This run uses the IHP SG13G2 PDK with a modified .lib file. The gates' delay, capacitance and power values were changed, so the results differ from those of the original IHP SG13G2. The other PDK files (.lef, .gds, wire RC) are unchanged.

### src/rtl/frame_phase_decoder.sv
// Receive-side framing decoder: finds the periodic low marker on Din, locks onto it and
// reconstructs the transmitter phase. Optional error counter built when FRAME_DEC_ERRCNT_EN is defined.
module frame_phase_decoder #(
    parameter int PERIOD     = 8,
    parameter int LOCK_CNT   = 3,
    parameter int UNLOCK_CNT = 3
) (
    input  logic                        Clock,
    input  logic                        Reset_n,
    input  logic                        Din,
    output logic                        Locked,
    output logic [$clog2(PERIOD)-1:0]   Phase,
    output logic                        Marker,
    output logic [7:0]                  ErrCount,
    output logic [1:0]                  Dbg_state
);

    localparam int PW = $clog2(PERIOD);
    localparam int GW = $clog2(LOCK_CNT + 1);
    localparam int MW = $clog2(UNLOCK_CNT + 1);

    typedef enum logic [1:0] {
        SEARCH = 2'd0,
        VERIFY = 2'd1,
        LOCKED = 2'd2
    } state_t;

    state_t          state_q;
    logic [PW-1:0]   phase_q, phase_d;
    logic [GW-1:0]   good_q, good_d;
    logic [MW-1:0]   miss_q, miss_d;
    logic            locked_q;
    logic            marker_q;
    logic            exp_mark, good, extra, missing;

    // Sample classification is relative to where the marker should fall in the frame.
    always_comb begin
        exp_mark = (phase_q == PW'(PERIOD - 1));
        good     = !Din && exp_mark;
        extra    = !Din && !exp_mark;
        missing  = Din && exp_mark;
        phase_d  = exp_mark ? '0 : phase_q + 1'b1;
        good_d   = good_q + 1'b1;
        miss_d   = miss_q + 1'b1;
    end

    always_ff @(posedge Clock or negedge Reset_n) begin
        if (!Reset_n) begin
            state_q  <= SEARCH;
            phase_q  <= '0;
            good_q   <= '0;
            miss_q   <= '0;
            locked_q <= 1'b0;
            marker_q <= 1'b0;
        end else begin
            marker_q <= 1'b0;
            case (state_q)
                SEARCH: begin
                    phase_q <= '0;
                    if (!Din) begin
                        good_q  <= '0;
                        state_q <= VERIFY;
                    end
                end
                VERIFY: begin
                    if (good) begin
                        phase_q <= phase_d;
                        good_q  <= good_d;
                        if (good_d == GW'(LOCK_CNT)) begin
                            state_q  <= LOCKED;
                            locked_q <= 1'b1;
                            miss_q   <= '0;
                        end
                    end else if (extra) begin
                        phase_q <= '0;
                        good_q  <= '0;
                    end else if (missing) begin
                        state_q <= SEARCH;
                        phase_q <= '0;
                    end else begin
                        phase_q <= phase_d;
                    end
                end
                LOCKED: begin
                    // Phase free-runs here; errors never resync it.
                    if (good) begin
                        marker_q <= 1'b1;
                        miss_q   <= '0;
                        phase_q  <= phase_d;
                    end else if (extra || missing) begin
                        if (miss_d == MW'(UNLOCK_CNT)) begin
                            state_q  <= SEARCH;
                            locked_q <= 1'b0;
                            phase_q  <= '0;
                            miss_q   <= '0;
                        end else begin
                            miss_q  <= miss_d;
                            phase_q <= phase_d;
                        end
                    end else begin
                        phase_q <= phase_d;
                    end
                end
                default: begin
                    state_q  <= SEARCH;
                    phase_q  <= '0;
                    locked_q <= 1'b0;
                end
            endcase
        end
    end

`ifdef FRAME_DEC_ERRCNT_EN
    logic [7:0] err_q;

    // Survives loss of lock; only reset clears it.
    always_ff @(posedge Clock or negedge Reset_n) begin
        if (!Reset_n) begin
            err_q <= 8'd0;
        end else if ((state_q == LOCKED) && (extra || missing) && (err_q != 8'hFF)) begin
            err_q <= err_q + 8'd1;
        end
    end

    assign ErrCount = err_q;
`else
    assign ErrCount = 8'd0;
`endif

    assign Locked    = locked_q;
    assign Phase     = phase_q;
    assign Marker    = marker_q;
    assign Dbg_state = state_q;

endmodule
### config.mk
export PLATFORM = ihp-sg13g2
export DESIGN_NAME = frame_phase_decoder
export DESIGN_NICKNAME = d
export VERILOG_FILES = /design/src/rtl/frame_phase_decoder.sv
export SDC_FILE = /design/constraint.sdc
export NUM_CORES = 1
export LEC_CHECK = 0
export ABC_AREA = 1
export BUFFER_PORTS_ARGS = -buffer_cell sg13g2_buf_2
export CORE_MARGIN = 20
export CORE_UTILIZATION = 30
export CTS_CLUSTER_SIZE = 4
export DETAILED_ROUTE_END_ITERATION = 16
export LIB_FILES = /design/modified/sg13g2_stdcell_typ_1p20V_25C.lib
export SLEW_MARGIN = 20
export SYNTH_ARGS = -nofsm -noshare
export SYNTH_HDL_FRONTEND = slang
export SYNTH_SLANG_ARGS = --single-unit
### constraint.sdc
create_clock -name Clock -period 0.8 [get_ports Clock]
set_input_delay 0.2 -clock Clock [delete_from_list [all_inputs] [get_ports Clock]]
set_output_delay 0.2 -clock Clock [all_outputs]
set_load 0.02 [all_outputs]
### ihp-sg13g2_excerpts/config.mk
# Some lines of ihp-sg13g2/config.mk
# A value set with ?= is a default, which the design's own settings replace.
export DONT_USE_CELLS += \
sg13g2_lgcp_1 \
sg13g2_sighold \
sg13g2_slgcp_1 \
sg13g2_dfrbp_2
export MIN_ROUTING_LAYER    ?= Metal2
export MAX_ROUTING_LAYER    ?= Metal5
### ihp-sg13g2_excerpts/tech.lef
# Some lines of ihp-sg13g2/lef/sg13g2_tech.lef
LAYER Metal1
  TYPE ROUTING ;
  DIRECTION HORIZONTAL ;
  PITCH 0.42 ;
  WIDTH 0.16 ;
END Metal1
LAYER Metal2
  TYPE ROUTING ;
  DIRECTION VERTICAL ;
  PITCH 0.48 ;
  WIDTH 0.20 ;
END Metal2
LAYER Metal3
  TYPE ROUTING ;
  DIRECTION HORIZONTAL ;
  PITCH 0.42 ;
  WIDTH 0.20 ;
END Metal3
LAYER Metal4
  TYPE ROUTING ;
  DIRECTION VERTICAL ;
  PITCH 0.48 ;
  WIDTH 0.20 ;
END Metal4
LAYER Metal5
  TYPE ROUTING ;
  DIRECTION HORIZONTAL ;
  PITCH 0.42 ;
  WIDTH 0.20 ;
END Metal5
# Some lines of ihp-sg13g2/lef/sg13g2_stdcell.lef
SITE CoreSite
  CLASS CORE ;
  SIZE 0.48 BY 3.78 ;
END CoreSite
### ihp-sg13g2_excerpts/setRC.tcl
# Some lines of ihp-sg13g2/setRC.tcl
# kohm/um and pF/um, for estimates until the routed wires are extracted.
set_layer_rc -layer Metal2 -resistance 2.53519E-03 -capacitance 1.69121E-04
set_layer_rc -layer Metal3 -resistance 1.54329E-03 -capacitance 1.82832E-04
set_layer_rc -layer Metal4 -resistance 6.31424E-04 -capacitance 1.66454E-04
set_layer_rc -layer Metal5 -resistance 6.84051E-04 -capacitance 8.57431E-05
set_wire_rc -signal -resistance 2.07259E-03 -capacitance 1.73072E-04
set_wire_rc -clock -resistance 2.48603E-03 -capacitance 1.44812E-04
### ihp-sg13g2_excerpts/modified/cells.lib
/* modified .lib (not the original values) */
/* Excerpt of the modified library that the flow read. Cells: for some kinds of gate, the type with
   the most instances after synthesis of run 1. Some cells of the worst setup path after synthesis
   of run 1 are included. Delay tables are given for some arcs of that path, cut to the rows and
   columns near its slews and loads. Further tables are examples, with their first few index points
   only. Other cells, attributes and tables are omitted. */
/* /design/modified/sg13g2_stdcell_typ_1p20V_25C.lib (modified) */
library (sg13g2_stdcell_typ_1p20V_25C) {
  delay_model : table_lookup;
  capacitive_load_unit (1,pf);
  leakage_power_unit : "1pW";
  time_unit : "1ns";
  voltage_unit : "1V";
  input_threshold_pct_fall : 50;
  input_threshold_pct_rise : 50;
  nom_voltage : 1.2;
  output_threshold_pct_fall : 50;
  output_threshold_pct_rise : 50;
  slew_lower_threshold_pct_fall : 20;
  slew_lower_threshold_pct_rise : 20;
  slew_upper_threshold_pct_fall : 80;
  slew_upper_threshold_pct_rise : 80;
  power_lut_template (POWER_7x7ds1) {
    variable_1 : input_transition_time;
    variable_2 : total_output_net_capacitance;
  }
  lu_table_template (TIMING_DELAY_7x7ds1) {
    variable_1 : input_net_transition;
    variable_2 : total_output_net_capacitance;
  }
  power_lut_template (passive_POWER_7x1ds1) {
    variable_1 : input_transition_time;
  }
  cell (sg13g2_a21o_1) {
    area : 12.7008;
    cell_leakage_power : 93.3946;
    pin (X) {
      direction : "output";
      function : "((A1*A2)+B1)";
      timing () {
        related_pin : "A1";
        timing_sense : positive_unate;
        timing_type : combinational;
        cell_rise (TIMING_DELAY_7x7ds1) {
          index_1 ("0.0186, 0.0966");
          index_2 ("0.001, 0.0234");
          values ( \
            "0.10823, 0.202956", \
            "0.156302, 0.251195" \
          );
        }
      }
    }
    pin (A1) {
      direction : "input";
      capacitance : 0.00260888;
      rise_capacitance : 0.00260158;
      fall_capacitance : 0.00261618;
    }
    pin (A2) {
      direction : "input";
      capacitance : 0.00269505;
      rise_capacitance : 0.00273733;
      fall_capacitance : 0.00265275;
    }
    pin (B1) {
      direction : "input";
      capacitance : 0.00252636;
      rise_capacitance : 0.00258812;
      fall_capacitance : 0.00246462;
    }
  }
  cell (sg13g2_and2_1) {
    area : 9.072;
    cell_leakage_power : 140.362;
    pin (X) {
      direction : "output";
      function : "(A*B)";
      timing () {
        related_pin : "A";
        timing_sense : positive_unate;
        timing_type : combinational;
        cell_rise (TIMING_DELAY_7x7ds1) {
          index_1 ("0.0186, 0.0966");
          index_2 ("0.001, 0.0234");
          values ( \
            "0.0603307, 0.122925", \
            "0.0896234, 0.153103" \
          );
        }
      }
    }
    pin (A) {
      direction : "input";
      capacitance : 0.00233916;
      rise_capacitance : 0.00234082;
      fall_capacitance : 0.00233748;
    }
    pin (B) {
      direction : "input";
      capacitance : 0.00233323;
      rise_capacitance : 0.00238234;
      fall_capacitance : 0.00228412;
    }
  }
  cell (sg13g2_buf_1) {
    area : 7.2576;
    cell_leakage_power : 119.142;
    pin (X) {
      direction : "output";
      function : "A";
      timing () {
        related_pin : "A";
        timing_sense : positive_unate;
        timing_type : combinational;
        cell_rise (TIMING_DELAY_7x7ds1) {
          index_1 ("0.0186, 0.0966");
          index_2 ("0.001, 0.0234");
          values ( \
            "0.0725633, 0.16836", \
            "0.121142, 0.217873" \
          );
        }
      }
      internal_power () {
        related_pin : "A";
        rise_power (POWER_7x7ds1) {
          index_1 ("0.0186, 0.0966");
          index_2 ("0.001, 0.0234, 0.039");
          values ( \
            "0.00691445, 0.00741055, 0.00739781", \
            "0.00658609, 0.00699272, 0.00708565" \
          );
        }
      }
    }
    pin (A) {
      direction : "input";
      capacitance : 0.00181071;
      rise_capacitance : 0.00183418;
      fall_capacitance : 0.00178724;
    }
  }
  cell (sg13g2_dfrbpq_1) {
    area : 48.9888;
    cell_leakage_power : 280.784;
    pin (Q) {
      direction : "output";
      function : "IQ";
      timing () {
        related_pin : "CLK";
        timing_sense : non_unate;
        timing_type : rising_edge;
        cell_rise (TIMING_DELAY_7x7ds1) {
          index_1 ("0.0186, 0.0966");
          index_2 ("0.0234, 0.039");
          values ( \
            "0.290238, 0.346982", \
            "0.34021, 0.397106" \
          );
        }
      }
    }
    pin (CLK) {
      direction : "input";
      capacitance : 0.0026312;
      rise_capacitance : 0.00282088;
      fall_capacitance : 0.00240989;
      internal_power () {
        rise_power (passive_POWER_7x1ds1) {
          index_1 ("0.0186, 0.0966, 0.174");
          values ( \
            "0.0101631, 0.00980766, 0.00983195" \
          );
        }
      }
    }
    pin (D) {
      direction : "input";
      capacitance : 0.00134864;
      rise_capacitance : 0.00133905;
      fall_capacitance : 0.00135823;
    }
    pin (RESET_B) {
      direction : "input";
      capacitance : 0.00483233;
      rise_capacitance : 0.00484176;
      fall_capacitance : 0.00482446;
    }
    ff (IQ,IQN) {
      clear : "RESET_B'";
      clocked_on : "CLK";
      next_state : "D";
    }
  }
  cell (sg13g2_inv_1) {
    area : 5.4432;
    cell_leakage_power : 36.5419;
    pin (Y) {
      direction : "output";
      function : "!(A)";
      timing () {
        related_pin : "A";
        timing_sense : negative_unate;
        timing_type : combinational;
        cell_rise (TIMING_DELAY_7x7ds1) {
          index_1 ("0.0186, 0.0966, 0.174");
          index_2 ("0.001, 0.0234, 0.039");
          values ( \
            "0.0168631, 0.0696155, 0.105072", \
            "0.0326634, 0.104451, 0.14132", \
            "0.0405566, 0.132045, 0.173214" \
          );
        }
      }
    }
    pin (A) {
      direction : "input";
      capacitance : 0.00289612;
      rise_capacitance : 0.00294839;
      fall_capacitance : 0.00284387;
    }
  }
  cell (sg13g2_nand2_1) {
    area : 7.2576;
    cell_leakage_power : 84.4954;
    pin (Y) {
      direction : "output";
      function : "!(A*B)";
      timing () {
        related_pin : "A";
        timing_sense : negative_unate;
        timing_type : combinational;
        cell_rise (TIMING_DELAY_7x7ds1) {
          index_1 ("0.0186, 0.0966");
          index_2 ("0.001, 0.0234");
          values ( \
            "0.0181744, 0.0694882", \
            "0.0349645, 0.10361" \
          );
        }
        cell_fall (TIMING_DELAY_7x7ds1) {
          index_1 ("0.0186, 0.0966");
          index_2 ("0.001, 0.0234");
          values ( \
            "0.0241194, 0.0993136", \
            "0.042345, 0.132479" \
          );
        }
      }
      internal_power () {
        related_pin : "B";
        rise_power (POWER_7x7ds1) {
          index_1 ("0.0186, 0.0966");
          index_2 ("0.001, 0.0234");
          values ( \
            "0.00253196, 0.00272346", \
            "0.00233394, 0.00254677" \
          );
        }
      }
    }
    pin (A) {
      direction : "input";
      capacitance : 0.00204901;
      rise_capacitance : 0.00207862;
      fall_capacitance : 0.0020194;
    }
    pin (B) {
      direction : "input";
      capacitance : 0.00211447;
      rise_capacitance : 0.00219818;
      fall_capacitance : 0.00203074;
    }
  }
  cell (sg13g2_nand2_2) {
    area : 10.8864;
    pin (Y) {
      direction : "output";
      function : "!(A*B)";
      timing () {
        related_pin : "A";
        timing_sense : negative_unate;
        timing_type : combinational;
        cell_rise (TIMING_DELAY_7x7ds1) {
          index_1 ("0.0186, 0.0966");
          index_2 ("0.001, 0.0468, 0.078");
          values ( \
            "0.0163558, 0.0693545, 0.104053", \
            "0.0311775, 0.103482, 0.139384" \
          );
        }
      }
    }
    pin (A) {
      direction : "input";
      capacitance : 0.00397005;
      rise_capacitance : 0.0040358;
      fall_capacitance : 0.00390431;
    }
    pin (B) {
      direction : "input";
      capacitance : 0.00405632;
      rise_capacitance : 0.00422614;
      fall_capacitance : 0.0038865;
    }
  }
  cell (sg13g2_nand4_1) {
    area : 10.8864;
    pin (Y) {
      direction : "output";
      function : "!(A*B*C*D)";
      timing () {
        related_pin : "C";
        timing_sense : negative_unate;
        timing_type : combinational;
        cell_fall (TIMING_DELAY_7x7ds1) {
          index_1 ("0.0966, 0.174, 0.3294");
          index_2 ("0.001, 0.0234");
          values ( \
            "0.083872, 0.229682", \
            "0.0982104, 0.250536", \
            "0.11939, 0.287993" \
          );
        }
      }
    }
    pin (A) {
      direction : "input";
      capacitance : 0.00203843;
      rise_capacitance : 0.00206075;
      fall_capacitance : 0.0020161;
    }
    pin (B) {
      direction : "input";
      capacitance : 0.00213734;
      rise_capacitance : 0.00220596;
      fall_capacitance : 0.00206872;
    }
    pin (C) {
      direction : "input";
      capacitance : 0.00215064;
      rise_capacitance : 0.00222828;
      fall_capacitance : 0.002073;
    }
    pin (D) {
      direction : "input";
      capacitance : 0.00212953;
      rise_capacitance : 0.0022161;
      fall_capacitance : 0.00204297;
    }
  }
  cell (sg13g2_nor2_2) {
    area : 10.8864;
    cell_leakage_power : 89.5649;
    pin (Y) {
      direction : "output";
      function : "!(A+B)";
      timing () {
        related_pin : "A";
        timing_sense : negative_unate;
        timing_type : combinational;
        cell_fall (TIMING_DELAY_7x7ds1) {
          index_1 ("0.0186, 0.0966");
          index_2 ("0.001, 0.0234");
          values ( \
            "0.0212803, 0.0457352", \
            "0.0440009, 0.0827694" \
          );
        }
      }
      timing () {
        related_pin : "B";
        timing_sense : negative_unate;
        timing_type : combinational;
        cell_rise (TIMING_DELAY_7x7ds1) {
          index_1 ("0.0966, 0.174");
          index_2 ("0.001, 0.0234");
          values ( \
            "0.0464264, 0.119918", \
            "0.0559314, 0.145452" \
          );
        }
      }
    }
    pin (A) {
      direction : "input";
      capacitance : 0.00574529;
      rise_capacitance : 0.00570002;
      fall_capacitance : 0.00579055;
    }
    pin (B) {
      direction : "input";
      capacitance : 0.00554828;
      rise_capacitance : 0.00569361;
      fall_capacitance : 0.00540293;
    }
  }
  cell (sg13g2_o21ai_1) {
    area : 9.072;
    cell_leakage_power : 63.32;
    pin (Y) {
      direction : "output";
      function : "!((A1+A2)*B1)";
      timing () {
        related_pin : "A1";
        timing_sense : negative_unate;
        timing_type : combinational;
        cell_rise (TIMING_DELAY_7x7ds1) {
          index_1 ("0.0186, 0.0966");
          index_2 ("0.001, 0.0234");
          values ( \
            "0.0655047, 0.219154", \
            "0.0934413, 0.250911" \
          );
        }
      }
    }
    pin (A1) {
      direction : "input";
      capacitance : 0.00256238;
      rise_capacitance : 0.00263278;
      fall_capacitance : 0.00249198;
    }
    pin (A2) {
      direction : "input";
      capacitance : 0.00253886;
      rise_capacitance : 0.00268093;
      fall_capacitance : 0.00239678;
    }
    pin (B1) {
      direction : "input";
      capacitance : 0.00243932;
      rise_capacitance : 0.00250771;
      fall_capacitance : 0.00237093;
    }
  }
  cell (sg13g2_tielo) {
    area : 7.2576;
    cell_leakage_power : 59.005;
    pin (L_LO) {
      direction : "output";
      function : "0";
    }
  }
  cell (sg13g2_xor2_1) {
    area : 14.5152;
    cell_leakage_power : 171.88;
    pin (X) {
      direction : "output";
      function : "(A^B)";
      timing () {
        related_pin : "A";
        timing_sense : non_unate;
        timing_type : combinational;
        cell_rise (TIMING_DELAY_7x7ds1) {
          index_1 ("0.0186, 0.0966");
          index_2 ("0.001, 0.0234, 0.039");
          values ( \
            "0.0663606, 0.215454, 0.317567", \
            "0.0986937, 0.252857, 0.355303" \
          );
        }
      }
    }
    pin (A) {
      direction : "input";
      capacitance : 0.0042515;
      rise_capacitance : 0.0043021;
      fall_capacitance : 0.00420089;
    }
    pin (B) {
      direction : "input";
      capacitance : 0.00380035;
      rise_capacitance : 0.00386041;
      fall_capacitance : 0.00374029;
    }
  }
}
The following results are with the modified .lib, not the original.
## The excerpt's cells in the synthesized netlist of run 1

Cells by type:

| library cell | number | area (um2) |
|---|---|---|
| nand2_1 | 26 | 188.7 |
| dfrbpq_1 | 11 | 538.9 |
| inv_1 | 10 | 54.4 |
| buf_1 | 8 | 58.1 |
| o21ai_1 | 4 | 36.3 |
| nand2_2 | 3 | 32.7 |
| nor2_2 | 3 | 32.7 |
| xor2_1 | 2 | 29.0 |
| a21o_1 | 1 | 12.7 |
| nand4_1 | 1 | 10.9 |
| and2_1 | 1 | 9.1 |
| tielo | 1 | 7.3 |
| other types (5) | 19 | 177.8 |
| total | 90 | 1188.4 |

## Worst setup path after synthesis of run 1, arc by arc

Ideal clock, no wire load.

| launch | value |
|---|---|
| kind | register to register |
| launch clock arrival | 0.0000 ns |

Arc by arc:

| library cell | arc | edges | input transition (ns) | output load (pF) | arc delay (ns) |
|---|---|---|---|---|---|
| dfrbpq_1 | CLK to Q | rise to rise | 0.0000 | 0.0326 | 0.3118 |
| nand4_1 | C to Y | rise to fall | 0.1835 | 0.0143 | 0.1904 |
| nor2_2 | B to Y | fall to rise | 0.1605 | 0.0070 | 0.0777 |
| nor2_2 | A to Y | rise to fall | 0.0638 | 0.0140 | 0.0535 |
| nand2_1 | A to Y | fall to rise | 0.0371 | 0.0021 | 0.0248 |
| nand2_1 | A to Y | rise to fall | 0.0187 | 0.0039 | 0.0339 |
| nand2_2 | A to Y | fall to rise | 0.0394 | 0.0013 | 0.0207 |

| at the end point | value |
|---|---|
| arrival time | 0.7128 ns |
| data required time | 0.6492 ns |
| path slack | -0.0636 ns |

The following results are with the modified .lib, not the original.
==> impl_metrics.json, run 1 <==
{
  "final_cells": 125,
  "drive_gt1_share_pct": 32.80,
  "cp.required_ns": 0.90,
  "dp_cells": 112,
  "fin_setup_tns_ns": -2.960,
  "synth_top_cell_by_area": "dfrbpq_1",
  "antenna_found_initial": 0,
  "fin_ws_ns": -0.2194,
  "track_usage_pct": 3.460,
  "routedWlPerCell_um": 19.76,
  "max-slew-margin-rel_pct": 90.90,
  "start_util_pct": 33.59,
  "tightest_slew_ns": 0.2282,
  "grt_pass1_wl_um": 4046,
  "die_h_um": 102.9,
  "tapCellCount": 0,
  "ys_warn_count": 1,
  "cap_violations": 0,
  "cp-end-kind": "flop",
  "fin_nets": 129,
  "vias": 682,
  "drv_fanout": 0,
  "slowest_stage": "dfrbpq_2",
  "cts_tree": "built",
  "synth_top_cells_by_area": "dfrbpq_1 45%, nand2_1 16%, nand3_1 6.9%, buf_1 4.9%, inv_1 4.6%",
  "drv_slew": 0,
  "clkTransAtPathRegs_ns": 0.11,
  "arrival_ns": 1.12,
  "clock_skew_ns": 0.01846,
  "synth_common_cells": "26 x nand2_1, 11 x dfrbpq_1, 10 x inv_1, 9 x nand3_1, 8 x buf_1",
  "avgSynthCellArea_um2": 13.20,
  "die_w_um": 102.9,
  "worst-path-max-fanout": 5,
  "area_growth_syn_to_layout_pct": 45.80,
  "netlist_area_um2": 1188,
  "ios": 18,
  "fin_crit_sh_pct": 127.4,
  "clk_latency_ns": 0.24,
  "period_needed_ns": 1.019,
  "setup_viol": 18,
  "dieArea_um2": 10600,
  "cpMostUsedCell": "nand2_1",
  "synthFlopType": "dfrbpq_1",
  "antenna_cells": 0,
  "fillers": 202,
  "synthCells": 90,
  "dr.pass1.iters": 4,
  "fmax_ghz": 0.9810,
  "numPortBuffers": 9,
  "grt_overflow": 0,
  "outcome": "complete, but fails checks",
  "cp-start-kind": "flop",
  "cts_buffers": 3,
  "cts_sinks": 11,
  "root_buffer": "buf_2",
  "cp_cell_sequence": "buf_1 > nand4_1 > nand2_1 > nand2_2 > inv_2 > nand3_1 > nand2_1",
  "ys_seq_elements": 11,
  "rsz0062_at_grt": "true",
  "dp_hpwl_um": 1743,
  "cts-htree-levels": 1,
  "ys_seq_area_share_pct": 45.34,
  "drtIter0Drc": 50,
  "synth_top_area_share_pct": 45.34,
  "final_hold_viol_count": 0,
  "min_path_type": "primary input to flop",
  "clock_path_buffers": 2,
  "crit_family": "simple AND/OR/NAND/NOR gates",
  "grt_max_degree": 8,
  "synth.most_common_cell": "nand2_1",
  "vias_per_cell": 5.456,
  "gp_congestion": 0.5161,
  "synth_cell_type_count": 17,
  "leakage_uw": 0.1279,
  "max_stage_delay_ns": 0.29,
  "wirelength_um": 2470,
  "drc": 0,
  "violations": "negative setup slack",
  "cellPowerDensity_nw_per_um2": 1509,
  "ant_nets": 0,
  "grt_pass1_vias": 675,
  "core_area_um2": 3538,
  "max-vdd-ir-drop_mv": 12.70,
  "rows": 15,
  "path_buf_inv": 2,
  "hold_buffers": 0,
  "crit_type": "flop to flop"
}
## final cells by class
type,count,area [µm²],share of cell area [%]
clock buffers,3,27.22,1.571
clock inverters,1,5.443,0.3141
inverters,13,78.02,4.503
multi-input cells,57,529.8,30.58
flip-flops and latches,11,549.8,31.73
tie cells,8,58.06,3.351
repair buffers,32,484.4,27.96
## worst paths after layout
check                           cells past startpoint                  start  slack (ns)                  endpoint
worst max-delay path                                7     Phase[2]$_DFF_PN0_       -0.22  Dbg_state[1]$_DFFE_PN0P_
worst min-delay path                                5                    Din        0.35     good_q[1]$_DFFE_PN0P_
worst max register to register                      7     Phase[2]$_DFF_PN0_       -0.22  Dbg_state[1]$_DFFE_PN0P_
worst min register to register                      2  miss_q[0]$_DFFE_PN0P_        0.37     miss_q[0]$_DFFE_PN0P_
max in group asynchronous                           2                Reset_n        0.36     good_q[1]$_DFFE_PN0P_
min in group asynchronous                           2                Reset_n        0.39        Locked$_DFFE_PN0P_
## logic make-up after synthesis
logic type / after synthesis / share of synthesized area (%)
xor+xnor: 2 / 2.443
compound gates: 5 / 4.122
simple gates: 50 / 36.18
buf+inv: 21 / 11.30
flops: 11 / 45.34
other cells: 1 / 0.6107
## timing repair
item                                    4_1_cts  5_1_grt
setup buffers                                 8        2
pin swaps                                     5        4
cloned                                        0        0
resized for setup                            22        4
endpoints found under the setup margin       18       18
## state kept, by name, indices dropped and copies added (netlist names)
signal / flops
Phase: 3
miss_q: 2
Locked: 1
Dbg_state: 2
Marker: 1
good_q: 2
## cells in the final DEF (no fill, tap or decap)
cell      instances
nand2_1          20
nor2_2            3
buf_1            17
nand4_1           1
nor2_1            3
tielo             8
inv_1            10
nand3_1           9
buf_2             7
nand3b_1          3
buf_16            3
nand2b_2          1
inv_2             4
dfrbpq_1          5
xor2_1            2
and2_1            1
o21ai_1           4
buf_8             8
dfrbpq_2          6
nand2_2           9
a21o_1            1
## per-stage QoR
stage | total power, µW | hold WS (ns) | utilization [%] | cell area [µm²] | setup WS, ns
2_1_floorplan | 1540 | 0.3173 | - | 1248 | 0.005756
3_3_place_gp | 1797 | 0.3222 | 38.92 | 1377 | -0.08372
3_5_place_dp | 1813 | 0.3194 | 38.92 | 1377 | -0.1409
4_1_cts | 2559 | 0.3175 | 48.21 | 1706 | -0.1871
5_1_grt | 2775 | 0.3649 | 48.97 | 1733 | -0.2549
6_report | 2615 | 0.3524 | 48.97 | 1733 | -0.2194
## routing by layer
| metal | track usage [%] | up-vias | routed length, µm |
|---|---|---|---|
| Metal5 | 0 | - | 0 |
| Metal4 | 0.1818 | 0 | 112 |
| Metal3 | 5.346 | 24 | 1073 |
| Metal2 | 8.773 | 315 | 1284 |
| Metal1 | - | 343 | - |
## where the power goes
part	total [µW]	internal [µW]	switching, µW
sequential	952	881	71.0
clock	203	93.6	110
combinational	1460	912	548
total	2610	1890	728
## worst min-delay path, delay by kind of cell
family                 cells  cell delay [ns]
AOI/OAI and AO/OA          1             0.06
and+or+nand+nor            1             0.06
buffers and inverters      3             0.23
No activity file was read; power rests on OpenSTA's default activity.
==> inputs of run 2 (changes only) <==
==> constraint.sdc (replaced) <==
create_clock -name Clock -period 0.9 [get_ports Clock]
set_input_delay 0.225 -clock Clock [delete_from_list [all_inputs] [get_ports Clock]]
set_output_delay 0.225 -clock Clock [all_outputs]
set_load 0.02 [all_outputs]
The following results are with the modified .lib, not the original.
==> run 2 against run 1 <==
Critical endpoint is now Dbg_state[0]$_DFFE_PN0P_. The run still ends with negative setup slack unresolved. Largest power group unchanged. Combinational power down 18%. Clock skew fell by 0.014 ns. Cell count unchanged.
==> impl_metrics.json, run 2 (synthesis gave the netlist of run 1 again) <==
{
  "numPortBuffers": 9,
  "multi_input_area_um2": 518.9,
  "clkTransAtPathRegs_ns": 0.10,
  "crit_type": "flop to flop",
  "rows": 15,
  "r2r-end": "Dbg_state[0]$_DFFE_PN0P_",
  "path_buf_inv": 3,
  "start_util_pct": 33.59,
  "cts-htree-levels": 1,
  "tapCellCount": 0,
  "dr.pass1.iters": 4,
  "clock_path_buffers": 2,
  "die_w_um": 102.9,
  "max_stage_delay_ns": 0.28,
  "fin_ws_ns": -0.1169,
  "routedWlPerCell_um": 20.26,
  "largest_register_ffs": 3,
  "wirelength_um": 2533,
  "die_h_um": 102.9,
  "clock_skew_ns": 0.004411,
  "outcome": "complete, but fails checks",
  "path_depth": 10,
  "cts_tree": "built",
  "grt_max_degree": 9,
  "leakage_uw": 0.1301,
  "grt_pass1_vias": 683,
  "fin_crit_sh_pct": 113.0,
  "drv_slew": 0,
  "fin_nets": 129,
  "hold_buffers": 0,
  "arrival_ns": 1.14,
  "setup_viol": 16,
  "ant_nets": 0,
  "cts_sinks": 11,
  "antenna_found_initial": 0,
  "core_area_um2": 3538,
  "seq_area_um2": 547.9,
  "worst-path-max-fanout": 6,
  "grt_overflow": 0,
  "drv_fanout": 0,
  "cellPowerDensity_nw_per_um2": 1333,
  "wl_metal3_um": 1056,
  "track_usage_pct": 3.509,
  "dieArea_um2": 10600,
  "min_to": "Phase[0]$_DFF_PN0_",
  "cp-start-kind": "flop",
  "fillers": 208,
  "final_common_cell": "nand2_1",
  "crit_family": "buffers and inverters",
  "cp-end-kind": "flop",
  "gp_congestion": 0.5060,
  "max-slew-margin-rel_pct": 93.57,
  "grt_pass1_wl_um": 4104,
  "final_hold_viol_count": 0,
  "final_cell_mix": "23 x nand2_1, 16 x buf_1, 10 x inv_1, 10 x buf_2, 9 x nand3_1",
  "dp_hpwl_um": 1755,
  "place_ws_ns": -0.04393,
  "cpMostUsedCell": "nand2_1",
  "vias": 655,
  "drc": 0,
  "violations": "negative setup slack",
  "r2r_setup_slack_ns": -0.12,
  "wl_metal4_um": 175,
  "area_growth_syn_to_layout_pct": 40.61,
  "metal2_length_um": 1301,
  "min_path_type": "primary input to flop",
  "drtIter0Drc": 38,
  "ios": 18,
  "rsz0062_at_grt": "true",
  "final_area_um2": 1671,
  "max-vdd-ir-drop_mv": 15.87,
  "period_needed_ns": 1.017,
  "hold_start": "Din",
  "tightest_slew_ns": 0.1612,
  "whs_path_depth": 5,
  "cts_buffers": 3,
  "clk_latency_ns": 0.26,
  "slowest_stage": "dfrbpq_1",
  "r2r_cells": 10,
  "cp.required_ns": 1.03,
  "vias_per_cell": 5.240,
  "r2r-start": "Dbg_state[0]$_DFFE_PN0P_",
  "antenna_cells": 0,
  "cap_violations": 0,
  "placed_area_um2": 1330,
  "drive_gt1_share_pct": 30.40,
  "fmax_ghz": 0.9833,
  "root_buffer": "buf_2",
  "cp_cell_sequence": "buf_1 > inv_2 > nor2_2 > buf_1 > nand2_1 > nand2_1 > nor2_1 > nand2_1 > nand2_1 > nand2_2"
}
## run 2: changes by cell type in the layout (fill, tap and decap cells not counted)
cell and delta:
buf_2 +3, nand2_1 +3, nand2_2 -3, buf_1 -1, buf_16 -1, buf_8 -1
dfrbpq_1 +1, dfrbpq_2 -1
## run 2: repair_timing
item                                    CTS  global route
endpoints found under the setup margin   14            18
resized for setup                        22             4
setup buffers                            10             5
pin swaps                                 9             6
## run 2: worst max-delay path by stage
| stage | start | to | slack [ns] |
|---|---|---|---|
| 6_report | Dbg_state[0]$_DFFE_PN0P_ | Dbg_state[0]$_DFFE_PN0P_ | -0.12 |
| 5_1_grt | Dbg_state[0]$_DFFE_PN0P_ | Dbg_state[0]$_DFFE_PN0P_ | -0.19 |
| 4_1_cts | Dbg_state[0]$_DFFE_PN0P_ | Dbg_state[0] | -0.11 |
| 3_5_place_dp | Din | Locked$_DFFE_PN0P_ | -0.04 |
| 3_3_place_gp | Din | Locked$_DFFE_PN0P_ | 0.007 |
| 2_1_floorplan | Phase[0]$_DFF_PN0_ | Dbg_state[0]$_DFFE_PN0P_ | 0.04 |
## run 2: where the power goes
part           internal, µW  total, µW  switching [µW]
combinational           723       1200             474
clock                  83.2        190             107
sequential              780        841            61.2
total                  1590       2230             642
## run 2: layout make-up
class                      count  area share, %
multi-input combinational     57          31.05
clock inverter                 1         0.3257
inverter                      13          4.669
sequential                    11          32.79
clock buffer                   3          1.629
timing repair buffer          32          26.06
tie                            8          3.474
## run 2: worst register-to-register path, stage delays in order (launching register included)
cell and delay [ns]:
dfrbpq_1 0.28, buf_1 0.12, inv_2 0.05, nor2_2 0.10, buf_1 0.14, nand2_1 0.04, nand2_1 0.03, nor2_1 0.04
nand2_1 0.03, nand2_1 0.04, nand2_2 0.02
## run 2: through the flow
step           std cells  setup TNS (ns)  util [%]  power [µW]  hold WS (ns)
2_1_floorplan         97               0         -        1354        0.3173
3_3_place_gp         107               0     37.59        1563        0.3208
3_5_place_dp         107         -0.2030     37.59        1579        0.3318
4_1_cts              121          -1.032     45.85        2148        0.2515
5_1_grt              125          -2.426     47.23        2363        0.2548
6_report             125          -1.225     47.23        2228        0.2619
## run 2: routing by layer
layer	GRT usage, %	part of all wire (%)
Metal3	5.277	42
Metal5	0	0
Metal4	0.5000	6.9
Metal2	8.773	51
==> inputs of run 3 (changes only) <==
--- a/config.mk
+++ b/config.mk
@@ -7,11 +7,12 @@
 export LEC_CHECK = 0
 export ABC_AREA = 1
 export BUFFER_PORTS_ARGS = -buffer_cell sg13g2_buf_2
-export CORE_MARGIN = 20
+export CORE_MARGIN = 24
 export CORE_UTILIZATION = 30
 export CTS_CLUSTER_SIZE = 4
 export DETAILED_ROUTE_END_ITERATION = 16
 export LIB_FILES = /design/modified/sg13g2_stdcell_typ_1p20V_25C.lib
+export MAX_ROUTING_LAYER = Metal4
 export SLEW_MARGIN = 20
 export SYNTH_ARGS = -nofsm -noshare
 export SYNTH_HDL_FRONTEND = slang
==> constraint.sdc (replaced) <==
create_clock -name Clock -period 1.1 [get_ports Clock]
set_input_delay 0.275 -clock Clock [delete_from_list [all_inputs] [get_ports Clock]]
set_output_delay 0.275 -clock Clock [all_outputs]
set_load 0.02 [all_outputs]
The following results are with the modified .lib, not the original.
==> run 3 against run 2 <==
The flow now finishes without violations. Clock skew decreased by 0.0018 ns. Combinational power down 51%. Die area rose by 16%. Sequential cell count stayed put. Cell area fell by 20%. Global-route usage up 0.16 points. Critical path depth fell by 9. Sequential power shrank 19%. Register-to-register slack better by 0.25 ns.
==> impl_metrics.json, run 3 (synthesis gave the netlist of run 1 again) <==
{
  "fin_ws_ns": 0.09018,
  "worst-path-max-fanout": 4,
  "largest_register_ffs": 3,
  "cp-end-kind": "output pin",
  "clock_skew_ns": 0.002588,
  "period_needed_ns": 1.010,
  "vias_per_cell": 5.189,
  "fin_setup_tns_ns": 0,
  "final_common_cell": "nand2_1",
  "core_area_um2": 3803,
  "clock_path_buffers": 2,
  "crit_type": "flop to output pin",
  "grt_max_degree": 9,
  "cts_tree": "built",
  "cp.required_ns": 0.82,
  "outcome": "finished, final reports clean",
  "fmax_ghz": 0.9903,
  "area_growth_syn_to_layout_pct": 12.06,
  "max_stage_delay_ns": 0.30,
  "tightest_slew_ns": 0.2197,
  "slowest_stage": "dfrbpq_1",
  "tapCellCount": 0,
  "min_path_type": "primary input to flop",
  "place_ws_ns": 0.06848,
  "routedWlPerCell_um": 20.07,
  "final_hold_viol_count": 0,
  "placed_area_um2": 1272,
  "vias": 550,
  "dp_hpwl_um": 1699,
  "grt-busiest-layer": "Metal2",
  "fin_nets": 110,
  "rsz0062_at_grt": "false",
  "die_w_um": 110.9,
  "start_util_pct": 31.25,
  "wirelength_um": 2127,
  "rows": 16,
  "grt_pass1_vias": 571,
  "fin_hold_ws_ns": 0.3031,
  "cellPowerDensity_nw_per_um2": 1071,
  "crit_family": "flip-flops",
  "grt_overflow": 0,
  "final_area_um2": 1332,
  "drv_fanout": 0,
  "fin_crit_sh_pct": 91.80,
  "drc": 0,
  "final_cell_mix": "26 x nand2_1, 13 x buf_2, 11 x inv_1",
  "cp-start-kind": "flop",
  "cts_sinks": 11,
  "drv_slew": 0,
  "grt_use_metal3_pct": 4.139,
  "path_buf_inv": 1,
  "setup_viol": 0,
  "drive_gt1_share_pct": 24.53,
  "max-vdd-ir-drop_mv": 9.523,
  "grt_pass1_wl_um": 3499,
  "cts_buffers": 3,
  "dieArea_um2": 12310,
  "gp_congestion": 0.5910,
  "track_usage_pct": 3.666,
  "clk_latency_ns": 0.25,
  "numPortBuffers": 9,
  "dr.pass1.iters": 4,
  "ant_nets": 0,
  "use_metal2_pct": 6.708,
  "cp_cell_sequence": "buf_2",
  "antenna_found_initial": 0,
  "cap_violations": 0,
  "cts-htree-levels": 1,
  "arrival_ns": 0.73,
  "root_buffer": "buf_2",
  "clkTransAtPathRegs_ns": 0.10,
  "leakage_uw": 0.1575,
  "die_h_um": 110.9,
  "metal4_usage_pct": 0,
  "max-slew-margin-rel_pct": 91.24,
  "ios": 18,
  "drtIter0Drc": 57,
  "antenna_cells": 0
}
[run 3: stage by stage]
stage	util (%)	std cells	power, µW
floorplan	-	97	1108
global placement	33.44	99	1252
detailed placement	33.44	99	1259
CTS	34.35	103	1407
global route	35.02	106	1544
finish	35.02	106	1427
[run 3: path summary, 6_finish.rpt]
check | from | to | cells past startpoint | slack, ns
setup / recovery | Phase[2]$_DFF_PN0_ | Phase[2] | 1 | 0.09
hold / removal | Din | good_q[0]$_DFFE_PN0P_ | 3 | 0.30
setup reg to reg | Dbg_state[1]$_DFFE_PN0P_ | miss_q[1]$_DFFE_PN0P_ | 7 | 0.13
hold reg to reg | Locked$_DFFE_PN0P_ | Locked$_DFFE_PN0P_ | 2 | 0.35
max in group asynchronous | Reset_n | good_q[0]$_DFFE_PN0P_ | 2 | 0.49
min in group asynchronous | Reset_n | good_q[1]$_DFFE_PN0P_ | 1 | 0.33
[run 3: area by class of cell]
type	count	area [µm²]
fill	259	2471
sequential	11	544.3
multi-input combinational	57	508.0
timing repair buffer	13	112.5
inverter	13	76.20
tie	8	58.06
clock buffer	3	27.22
clock inverter	1	5.443
[run 3: timing repair]
| item | in CTS | in global routing |
|---|---|---|
| pin swaps | 0 | 0 |
| setup endpoints to repair | 1 | 3 |
| gates cloned | 0 | 0 |
| hold buffers | 0 | 0 |
| setup buffers | 0 | 3 |
| resized for setup | 1 | 2 |
[run 3: layer usage]
metal | part of all wire (%) | wire length [µm]
Metal5 | 0 | 0
Metal4 | 0.47 | 10
Metal3 | 42 | 889
Metal2 | 58 | 1227
[run 3: power by group]
group	switching [µW]	internal, µW
clock network	83.4	68.0
registers	50.0	635
logic	313	277
